**config.mk**
```make
export PLATFORM = asap7
export DESIGN_NAME = digit_serial_adder_flat
export DESIGN_NICKNAME = d
export VERILOG_FILES = /design/src/rtl/digit_serial_adder_if.sv /design/src/rtl/digit_serial_adder.sv /design/src/flat_wrapper.sv
export SDC_FILE = /design/constraint.sdc
export NUM_CORES = 1
export LEC_CHECK = 0
export BUFFER_PORTS_ARGS = -buffer_cell BUFx2_ASAP7_75t_R
export CORE_ASPECT_RATIO = 0.5
export CORE_MARGIN = 2.5
export CORE_UTILIZATION = 55
export CORNER = BC
export CTS_BUF_LIST = BUFx4_ASAP7_75t_R BUFx8_ASAP7_75t_R
export DETAILED_ROUTE_END_ITERATION = 7
export HOLD_SLACK_MARGIN = 5.0
export PLACE_DENSITY = 0.83
export SLEW_MARGIN = 30
export SYNTH_ARGS = -nofsm -noshare
export SYNTH_HDL_FRONTEND = slang
export SYNTH_SLANG_ARGS = --single-unit
```
**constraint.sdc**
```tcl
# times in ps, capacitances in fF
create_clock -name i_clk -period 640 [get_ports i_clk]
set_input_delay 160 -clock i_clk [delete_from_list [all_inputs] [get_ports i_clk]]
set_output_delay 160 -clock i_clk [all_outputs]
set_load 2 [all_outputs]
```
**src/rtl/digit_serial_adder_if.sv**
```systemverilog
// Operand/result bundle between an issuing controller and the digit-serial adder.
// The master drives start and operands; the slave returns status and the result.
interface digit_serial_adder_if #(
    parameter int unsigned WIDTH = 16
);
    logic             start;
    logic [WIDTH-1:0] a;
    logic [WIDTH-1:0] b;
    logic             cin;
    logic             busy;
    logic             done;
    logic [WIDTH-1:0] s;
    logic             cout;
    logic             ovf;

    modport master (
        output start, a, b, cin,
        input  busy, done, s, cout, ovf
    );

    modport slave (
        input  start, a, b, cin,
        output busy, done, s, cout, ovf
    );
endinterface

```
**src/rtl/digit_serial_adder.sv**
```systemverilog
// Multi-cycle adder: sums two WIDTH-bit operands plus carry-in DIGIT bits per clock,
// with start/busy/done handshake and a signed-overflow flag.
module digit_serial_adder #(
    parameter int unsigned WIDTH = 16,
    parameter int unsigned DIGIT = 4
) (
    input logic                i_clk,
    input logic                i_rst,
    digit_serial_adder_if.slave bus
);
    localparam int unsigned NDIG  = (DIGIT > 0) ? WIDTH / DIGIT : 1;
    localparam int unsigned CNT_W = (NDIG > 1) ? $clog2(NDIG) : 1;

    generate
        if ((DIGIT < 1) || ((WIDTH % ((DIGIT > 0) ? DIGIT : 1)) != 0)) begin : g_bad_params
            $fatal(1, "digit_serial_adder: WIDTH must be a nonzero multiple of DIGIT");
        end
    endgenerate

    typedef enum logic [1:0] {StIdle, StRun, StDone} state_e;

    state_e           r_state;
    state_e           w_state_next;
    logic [WIDTH-1:0] r_a;
    logic [WIDTH-1:0] r_b;
    logic [WIDTH-1:0] r_acc;
    logic [WIDTH-1:0] r_s;
    logic             r_carry;
    logic             r_cout;
    logic             r_ovf;
    logic [CNT_W-1:0] r_cnt;

    logic             w_accept;
    logic             w_last;
    logic [DIGIT:0]   w_dsum;
    logic             w_msb_cin;
    logic [WIDTH-1:0] w_acc_next;

    assign w_dsum = {1'b0, r_a[DIGIT-1:0]} + {1'b0, r_b[DIGIT-1:0]}
                  + {{DIGIT{1'b0}}, r_carry};
    // Carry into the digit MSB recovered from its sum bit; only meaningful on the final digit.
    assign w_msb_cin  = r_a[DIGIT-1] ^ r_b[DIGIT-1] ^ w_dsum[DIGIT-1];
    assign w_acc_next = (r_acc >> DIGIT) | (WIDTH'(w_dsum[DIGIT-1:0]) << (WIDTH - DIGIT));

    always_comb begin
        w_state_next = r_state;
        w_accept     = 1'b0;
        w_last       = 1'b0;
        case (r_state)
            StIdle: begin
                if (bus.start) begin
                    w_accept     = 1'b1;
                    w_state_next = StRun;
                end
            end
            StRun: begin
                if (r_cnt == CNT_W'(NDIG - 1)) begin
                    w_last       = 1'b1;
                    w_state_next = StDone;
                end
            end
            StDone: begin
                if (bus.start) begin
                    w_accept     = 1'b1;
                    w_state_next = StRun;
                end else begin
                    w_state_next = StIdle;
                end
            end
            default: w_state_next = StIdle;
        endcase
    end

    always_ff @(posedge i_clk) begin
        if (i_rst) begin
            r_state <= StIdle;
        end else begin
            r_state <= w_state_next;
        end
    end

    always_ff @(posedge i_clk) begin
        if (i_rst) begin
            r_a     <= '0;
            r_b     <= '0;
            r_acc   <= '0;
            r_carry <= 1'b0;
            r_cnt   <= '0;
            r_s     <= '0;
            r_cout  <= 1'b0;
            r_ovf   <= 1'b0;
        end else if (w_accept) begin
            r_a     <= bus.a;
            r_b     <= bus.b;
            r_carry <= bus.cin;
            r_cnt   <= '0;
        end else if (r_state == StRun) begin
            r_a     <= r_a >> DIGIT;
            r_b     <= r_b >> DIGIT;
            r_carry <= w_dsum[DIGIT];
            r_acc   <= w_acc_next;
            r_cnt   <= r_cnt + CNT_W'(1);
            // Visible result only moves on the final digit, keeping s/cout/ovf stable during RUN.
            if (w_last) begin
                r_s    <= w_acc_next;
                r_cout <= w_dsum[DIGIT];
                r_ovf  <= w_msb_cin ^ w_dsum[DIGIT];
            end
        end
    end

    assign bus.busy = (r_state == StRun);
    assign bus.done = (r_state == StDone);
    assign bus.s    = r_s;
    assign bus.cout = r_cout;
    assign bus.ovf  = r_ovf;
endmodule

```
**src/flat_wrapper.sv**
```systemverilog
// flat-port wrapper written by rule: the top's interface ports become plain ports
module digit_serial_adder_flat 
#(
    parameter int unsigned WIDTH = 16,
    parameter int unsigned DIGIT = 4
)
  (i_clk, i_rst, bus_start, bus_a, bus_b, bus_cin, bus_busy, bus_done, bus_s, bus_cout, bus_ovf);
  digit_serial_adder_if #(.WIDTH(WIDTH)) bus_i ();
  input logic i_clk;
  input logic i_rst;
  input wire logic [$bits(bus_i.start)-1:0] bus_start;
  input wire logic [$bits(bus_i.a)-1:0] bus_a;
  input wire logic [$bits(bus_i.b)-1:0] bus_b;
  input wire logic [$bits(bus_i.cin)-1:0] bus_cin;
  output wire logic [$bits(bus_i.busy)-1:0] bus_busy;
  output wire logic [$bits(bus_i.done)-1:0] bus_done;
  output wire logic [$bits(bus_i.s)-1:0] bus_s;
  output wire logic [$bits(bus_i.cout)-1:0] bus_cout;
  output wire logic [$bits(bus_i.ovf)-1:0] bus_ovf;
  assign bus_i.start = bus_start;
  assign bus_i.a = bus_a;
  assign bus_i.b = bus_b;
  assign bus_i.cin = bus_cin;
  assign bus_busy = bus_i.busy;
  assign bus_done = bus_i.done;
  assign bus_s = bus_i.s;
  assign bus_cout = bus_i.cout;
  assign bus_ovf = bus_i.ovf;
  digit_serial_adder #(.WIDTH(WIDTH), .DIGIT(DIGIT)) u_core (.i_clk(i_clk), .i_rst(i_rst), .bus(bus_i));
endmodule
```
==> results by group, run 1 <==
Logic synthesis
  – Yosys top cell by area: DFFHQNx1
  – Top-area cell type share of the netlist area: 43.49%
  – Post-synth cell types: 30
  – Count leader, synth: DFFHQNx1
  – Synth warn: 1
  – Avg Cell Area, Syn: 0.1329 µm²
  – Seq/Total Area, Yosys: 43.49%
  – Synth area leaders: DFFHQNx1 (43%), NAND2x1 (7.6%), OA211x2 (7.0%), OA21x2 (5.2%), INVx1 (4.9%)
  – Xor and xnor fraction of the mapped netlist area: 1.071%
  – Adder-Cell Fraction of Synth Area: 1.655%
  – Mapped cell area: 44.92 µm²
  – Asr flop ratio synth: 0%
  – FF+latch count, synth: 67
  – Post-synthesis net count: 377
  – Compound-Gate Fraction of Synth Area: 24.83%
  – Main combinational cell family by area after synthesis: compound AO/OA/AOI/OAI gates
  – Cells after Synth: 338
  – Top_reg_cell synth: DFFHQNx1
  – Post-synthesis simple-gate area fraction: 19.05%
  – Most common library cells after synthesis: DFFHQNx1 (67), INVx1 (50), NAND2x1 (39)

Clocking
  – Post-CTS Hold Buffers: 0
  – Resized Gates After CTS: 0
  – Post-CTS Setup Inserts: 0
  – CTS buffer count: 9
  – CTS max path bufs: 2
  – Sink Count: 67
  – Worst skew pair latency: 46 ps
  – Clock Pin Slew Worst Setup and Hold Paths: 16 ps
  – CTS tree: done
  – # H-tree levels: 3
  – Root Driver: BUFx4

Drt
  – Vias per std cell: 7.030
  – M3 WL: 382 µm
  – Routed via count: 3009
  – # DRC: 0
  – Wire length per cell: 1.965 µm
  – M4 wire len: 93 µm
  – Drt pass-1 iters: 3
  – Antenna-violating nets left: 0
  – M2 WL: 316 µm
  – First DRT Iteration DRCs: 93
  – Final wirelength: 841 µm

Power
  – Comb pwr share: 15.2%
  – Sw power: 0.00008919 W
  – Peak supply drop: 2580 µV
  – Seq pwr share: 52.0%
  – Total power: 0.0003442 W
  – Power Density: 6917 nW/µm²
  – LEAKAGE: 30.21 nW
  – Sw Ratio: 25.91%
  – Clock share of power: 32.8%
  – Internal power: 0.0002550 W

Outcome
  – Outcome: complete, no violations

Global routing
  – Gr usage total: 5.090%
  – First-pass GRT wire length: 1317 µm
  – Congestion Overflow GR: 0
  – Vias in the first global route: 2789
  – Largest net degree at the start of global routing: 46

Die
  – Die width: 17.78 µm
  – Site row count: 22
  – Core ar.: 75.38 µm²
  – Die Height: 11.39 µm
  – Initial Utilization: 59.59%
  – IO Pins: 56
  – Die area: 202.5 µm²

Finish
  – Share of layout cells above drive strength 1: 35.16%
  – Cell area after layout: 49.76 µm²
  – P&R area growth vs syn: 10.78%
  – Nets: 418
  – N_diodes: 0

Timing
  – FMAX: 2124 MHz
  – RSZ-0062 raised after global routing: false
  – Final period demand of the worst path: 470.8 ps
  – Final Max Tran Viols: 0
  – Slew @ Worst Pin: 198.7 ps
  – Fin crit share: 73.57%
  – Hold Violations, Final: 0
  – Fin Clk Skew: 2.851 ps
  – Total negative slack: 0 ps
  – Relative slew slack: 37.91%
  – Setup-failing EPs final: 0
  – Worst hold slack: 36.74 ps

Place
  – GP Congestion: 0.5526
  – Placed Area: 48.07 µm²
  – DP HPWL: 615.9 µm
  – # port buffers: 55

Critical path
  – Critical path cell sequence: INVx2 -> NAND2x2 -> INVx2 -> BUFx2
  – Critical path class: reg2out
  – Critical Path RT: 480 ps
  – Crit Path Max Fanout: 30
  – CP max stage cell: DFFHQNx1
  – Startpoint types: flip-flop
  – Critical path arrival: 311 ps
  – Critical path endpoint category: output port
  – Largest stage delay, worst path: 73 ps
  – Crit-path most repeated cell: INVx2

Flow run
  – Maxcap violations: 0

Hold path
  – Worst Hold Class: reg2reg
registers in the layout, indices dropped and copies added (netlist names):
name             flops
u_core.bus.cout      1
u_core.r_b          16
u_core.bus.ovf       1
u_core.r_state       2
u_core.bus.s        16
u_core.r_carry       1
u_core.r_cnt         2
u_core.r_a          16
u_core.r_acc        12
power by group through the flow:
| stage | registers [W] | clock network [W] | logic, W |
|---|---|---|---|
| 2_1_floorplan | 0.000183 | 0 | 0.0000474 |
| 3_3_place_gp | 0.000184 | 0 | 0.0000511 |
| 3_5_place_dp | 0.000184 | 0 | 0.0000521 |
| 4_1_cts | 0.000179 | 0.000114 | 0.0000524 |
| 5_1_grt | 0.000179 | 0.000119 | 0.0000547 |
| 6_report | 0.000179 | 0.000113 | 0.0000524 |
logic make-up after synthesis:
kind of cell | count (synthesis)
compound gates | 93
xor+xnor | 3
fa+ha+maj | 4
buf+inv | 77
flops | 67
simple gates | 94
cells in the final DEF, fill, tap and decap left out, types with 2 or more instances in the layout:
cell type and instances:
INVx2 4, BUFx4 12, INVx1 50, AO21x1 3, AOI21x1 12, AND3x1 18, OA211x2 27, NAND2x1 39
NOR2x1 24, BUFx2 55, AOI211x1 6, OR3x1 2, BUFx8 2, DFFHQNx1 67, FAx1 3, AO221x1 10
XNOR2x2 2, AO32x1 11, OR4x1 2, AND2x2 4, OA21x2 23
final timing paths:
| check | slack (ps) | depth (start not counted) | start | endpoint |
|---|---|---|---|---|
| max | 169 | 4 | u_core.r_state[0]$_SDFFE_PP0P_ | bus_busy |
| min | 37 | 1 | u_core.r_b[6]$_SDFFE_PP0P_ | u_core.r_b[6]$_SDFFE_PP0P_ |
| max reg2reg | 347 | 5 | u_core.r_state[0]$_SDFFE_PP0P_ | u_core.r_cnt[0]$_SDFFE_PP0P_ |
| min reg2reg | 37 | 1 | u_core.r_b[6]$_SDFFE_PP0P_ | u_core.r_b[6]$_SDFFE_PP0P_ |
layout make-up:
class	count	area, µm²
Fill cell	382	25.62
Timing Repair Buffer	55	4.010
Inverter	52	2.304
Tap cell	44	1.283
Clock buffer	14	1.575
Sequential cell	67	19.54
Clock inverter	2	0.1166
Multi-Input combinational cell	194	20.94
routing by layer:
| layer | vias up | share of wire, % | track usage, % |
|---|---|---|---|
| M1 | 1213 | - | - |
| M2 | 1577 | 38 | 10.14 |
| M3 | 179 | 45 | 9.611 |
| M4 | 40 | 11 | 2.761 |
| M5 | 0 | 5.9 | 2.459 |
| M6 | 0 | 0 | 0 |
| M7 | - | 0 | 0 |
metrics by stage:
step	worst slack (ps)	utilization [%]	instances
2_1_floorplan	365.7	-	338
3_3_place_gp	235.8	63.77	412
3_5_place_dp	228.3	63.77	412
4_1_cts	176.9	66.02	428
5_1_grt	161.6	66.02	428
6_report	169.2	66.02	428
critical path, delay by kind of cell, from the launching register on:
family	cells	cell delay [ps]
simple gates	1	60
flops	1	73
buf+inv	3	118
No activity file was read; power rests on OpenSTA's default activity.
==> run 2, diff against run 1 <==
--- a/config.mk
+++ b/config.mk
@@ -8,12 +8,12 @@
 export BUFFER_PORTS_ARGS = -buffer_cell BUFx2_ASAP7_75t_R
 export CORE_ASPECT_RATIO = 0.5
 export CORE_MARGIN = 2.5
-export CORE_UTILIZATION = 55
+export CORE_UTILIZATION = 53
 export CORNER = BC
 export CTS_BUF_LIST = BUFx4_ASAP7_75t_R BUFx8_ASAP7_75t_R
 export DETAILED_ROUTE_END_ITERATION = 7
 export HOLD_SLACK_MARGIN = 5.0
-export PLACE_DENSITY = 0.83
+export PLACE_DENSITY = 0.84
 export SLEW_MARGIN = 30
 export SYNTH_ARGS = -nofsm -noshare
 export SYNTH_HDL_FRONTEND = slang
==> constraint.sdc (replaced) <==
# times in ps, capacitances in fF
create_clock -name i_clk -period 400 [get_ports i_clk]
set_input_delay 100 -clock i_clk [delete_from_list [all_inputs] [get_ports i_clk]]
set_output_delay 100 -clock i_clk [all_outputs]
set_load 2 [all_outputs]
==> results by group, run 2 (synthesized netlist as in run 1, its figures left out) <==
Outcome
  – Outcome: complete, no violations (unchanged)

Critical path
  – FF-to-FF path depth: 4 (was 5)
  – CP max stage cell: DFFHQNx1 (unchanged)
  – Worst setup path start: u_core.r_state[0]$_SDFFE_PP0P_ (unchanged)
  – Critical Path RT: 300 ps (was 480 ps)
  – Critical path arrival: 240 ps (was 311 ps)
  – Crit Path Max Fanout: 23 (was 30)
  – Critical path class: reg2out (unchanged)
  – Startpoint types: flip-flop (unchanged)
  – Crit-path most repeated cell: INVx2 (unchanged)
  – R2r startpoint: u_core.r_state[0]$_SDFFE_PP0P_ (unchanged)
  – Critical path endpoint category: output port (unchanged)
  – Largest stage delay, worst path: 74 ps (was 73 ps)
  – Critical path cell sequence: INVx2 -> NAND2x2 -> INVx2 -> BUFx2 (unchanged)

Global routing
  – Gr usage total: 5.038% (was 5.090%)
  – Largest net degree at the start of global routing: 46 (unchanged)
  – Vias in the first global route: 2936 (was 2789)
  – Congestion Overflow GR: 0 (unchanged)
  – First-pass GRT wire length: 1364 µm (was 1317 µm)

Power
  – Power Density: 11560 nW/µm² (was 6917 nW/µm²)
  – Peak supply drop: 4224 µV (was 2580 µV)
  – LEAKAGE: 30.85 nW (was 30.21 nW)

Finish
  – Most frequent cells in the layout: DFFHQNx1 (67), BUFx2 (55), INVx1 (50) (unchanged)
  – Most common cell after layout, fill and taps aside: DFFHQNx1 (unchanged)
  – Nets: 420 (was 418)
  – Cell area after layout: 50.37 µm² (was 49.76 µm²)
  – Post-Layout Cell Count: 432 (was 428)
  – P&R area growth vs syn: 12.14% (was 10.78%)
  – Share of layout cells above drive strength 1: 35.49% (was 35.16%)
  – N_diodes: 0 (unchanged)
  – Layout fillers: 448 (was 382)

Place
  – DP HPWL: 614 µm (was 615.9 µm)
  – # port buffers: 55 (unchanged)
  – GP Congestion: 0.5351 (was 0.5526)
  – Placed Cells: 416 (was 412)
  – Placed Area: 48.30 µm² (was 48.07 µm²)

Die
  – Initial Utilization: 55.81% (was 59.59%)
  – Die width: 18.02 µm (was 17.78 µm)
  – Die area: 207.4 µm² (was 202.5 µm²)
  – Die Height: 11.51 µm (was 11.39 µm)
  – IO Pins: 56 (unchanged)
  – Core ar.: 80.48 µm² (was 75.38 µm²)
  – Site row count: 23 (was 22)

Clocking
  – Sink Count: 67 (unchanged)
  – Post-CTS Setup Inserts: 0 (unchanged)
  – CTS tree: done (unchanged)
  – Clock Pin Slew Worst Setup and Hold Paths: 15 ps (was 16 ps)
  – Post-CTS Hold Buffers: 0 (unchanged)
  – CTS max path bufs: 2 (unchanged)
  – Resized Gates After CTS: 0 (unchanged)
  – Root Driver: BUFx4 (unchanged)
  – # H-tree levels: 3 (unchanged)
  – CTS buffer count: 9 (unchanged)
  – Worst skew pair latency: 46 ps (about the same)

Drt
  – Routed via count: 3012 (was 3009)
  – Wire length per cell: 1.951 µm (was 1.965 µm)
  – Antenna-violating nets left: 0 (unchanged)
  – First DRT Iteration DRCs: 119 (was 93)
  – Vias per std cell: 6.972 (was 7.030)
  – Final wirelength: 843 µm (was 841 µm)
  – Drt pass-1 iters: 4 (was 3)
  – # DRC: 0 (unchanged)

Timing
  – Hold Violations, Final: 0 (unchanged)
  – Final period demand of the worst path: 340.3 ps
  – Relative slew slack: 36.31% (was 37.91%)
  – Slew @ Worst Pin: 203.8 ps (was 198.7 ps)
  – RSZ-0062 raised after global routing: false (unchanged)
  – Fin crit share: 85.08%
  – Final Max Tran Viols: 0 (unchanged)
  – Fin Clk Skew: 2.373 ps (was 2.851 ps)
  – Worst hold slack: 35.82 ps (was 36.74 ps)
  – FMAX: 2938 MHz
  – Total negative slack: 0 ps (unchanged)
  – Setup-failing EPs final: 0 (unchanged)

Flow run
  – Maxcap violations: 0 (unchanged)

Hold path
  – Hold depth: 1 (unchanged)
  – Min-delay src: u_core.r_b[5]$_SDFFE_PP0P_ (was u_core.r_b[6]$_SDFFE_PP0P_)
  – Worst Hold Class: reg2reg (unchanged)
run 2: path summary, 6_finish.rpt:
path / slack [ps] / to
setup / recovery: 60 / bus_busy
hold / removal: 36 / u_core.r_b[5]$_SDFFE_PP0P_
setup reg to reg: 148 / u_core.r_a[13]$_SDFFE_PP0P_
hold reg to reg: 36 / u_core.r_b[5]$_SDFFE_PP0P_
run 2: layout make-up:
| type | count | area [µm²] | area share, % |
|---|---|---|---|
| Multi-Input combinational cell | 194 | 20.94 | 41.56 |
| Sequential cell | 67 | 19.54 | 38.78 |
| Timing Repair Buffer | 57 | 4.184 | 8.307 |
| Inverter | 52 | 2.304 | 4.573 |
| Clock buffer | 16 | 2.070 | 4.110 |
| Tap cell | 46 | 1.341 | 2.663 |
run 2: power breakdown:
group | leakage (nW) | switching [W] | internal [W]
clock | 1.67 | 0.0000857 | 0.000126
combinational | 18.3 | 0.0000432 | 0.0000407
sequential | 10.9 | 0.0000139 | 0.000272
run 2: stage by stage:
step	total power, W	setup WS (ps)	utilization (%)
final	0.0005821	59.68	62.59
after global routing	0.0005967	50.26	62.59
after CTS	0.0005835	61.80	62.59
after detailed placement	0.0003782	68.04	60.02
after global placement	0.0003765	74.17	60.02
after floorplan	0.0003683	168.5	-
run 2: layer usage:
metal / wire length [µm] / global-route usage [%]
M7: 0 / 0
M6: 0 / 0
M5: 55 / 2.566
M4: 105 / 3.220
M3: 381 / 9.320
M2: 299 / 9.747
run 2: worst max-delay path: cells and delay by family, from the launching register on:
kind          cells  cell delay [ps]
simple gates      1               19
flops             1               74
buf+inv           3               94
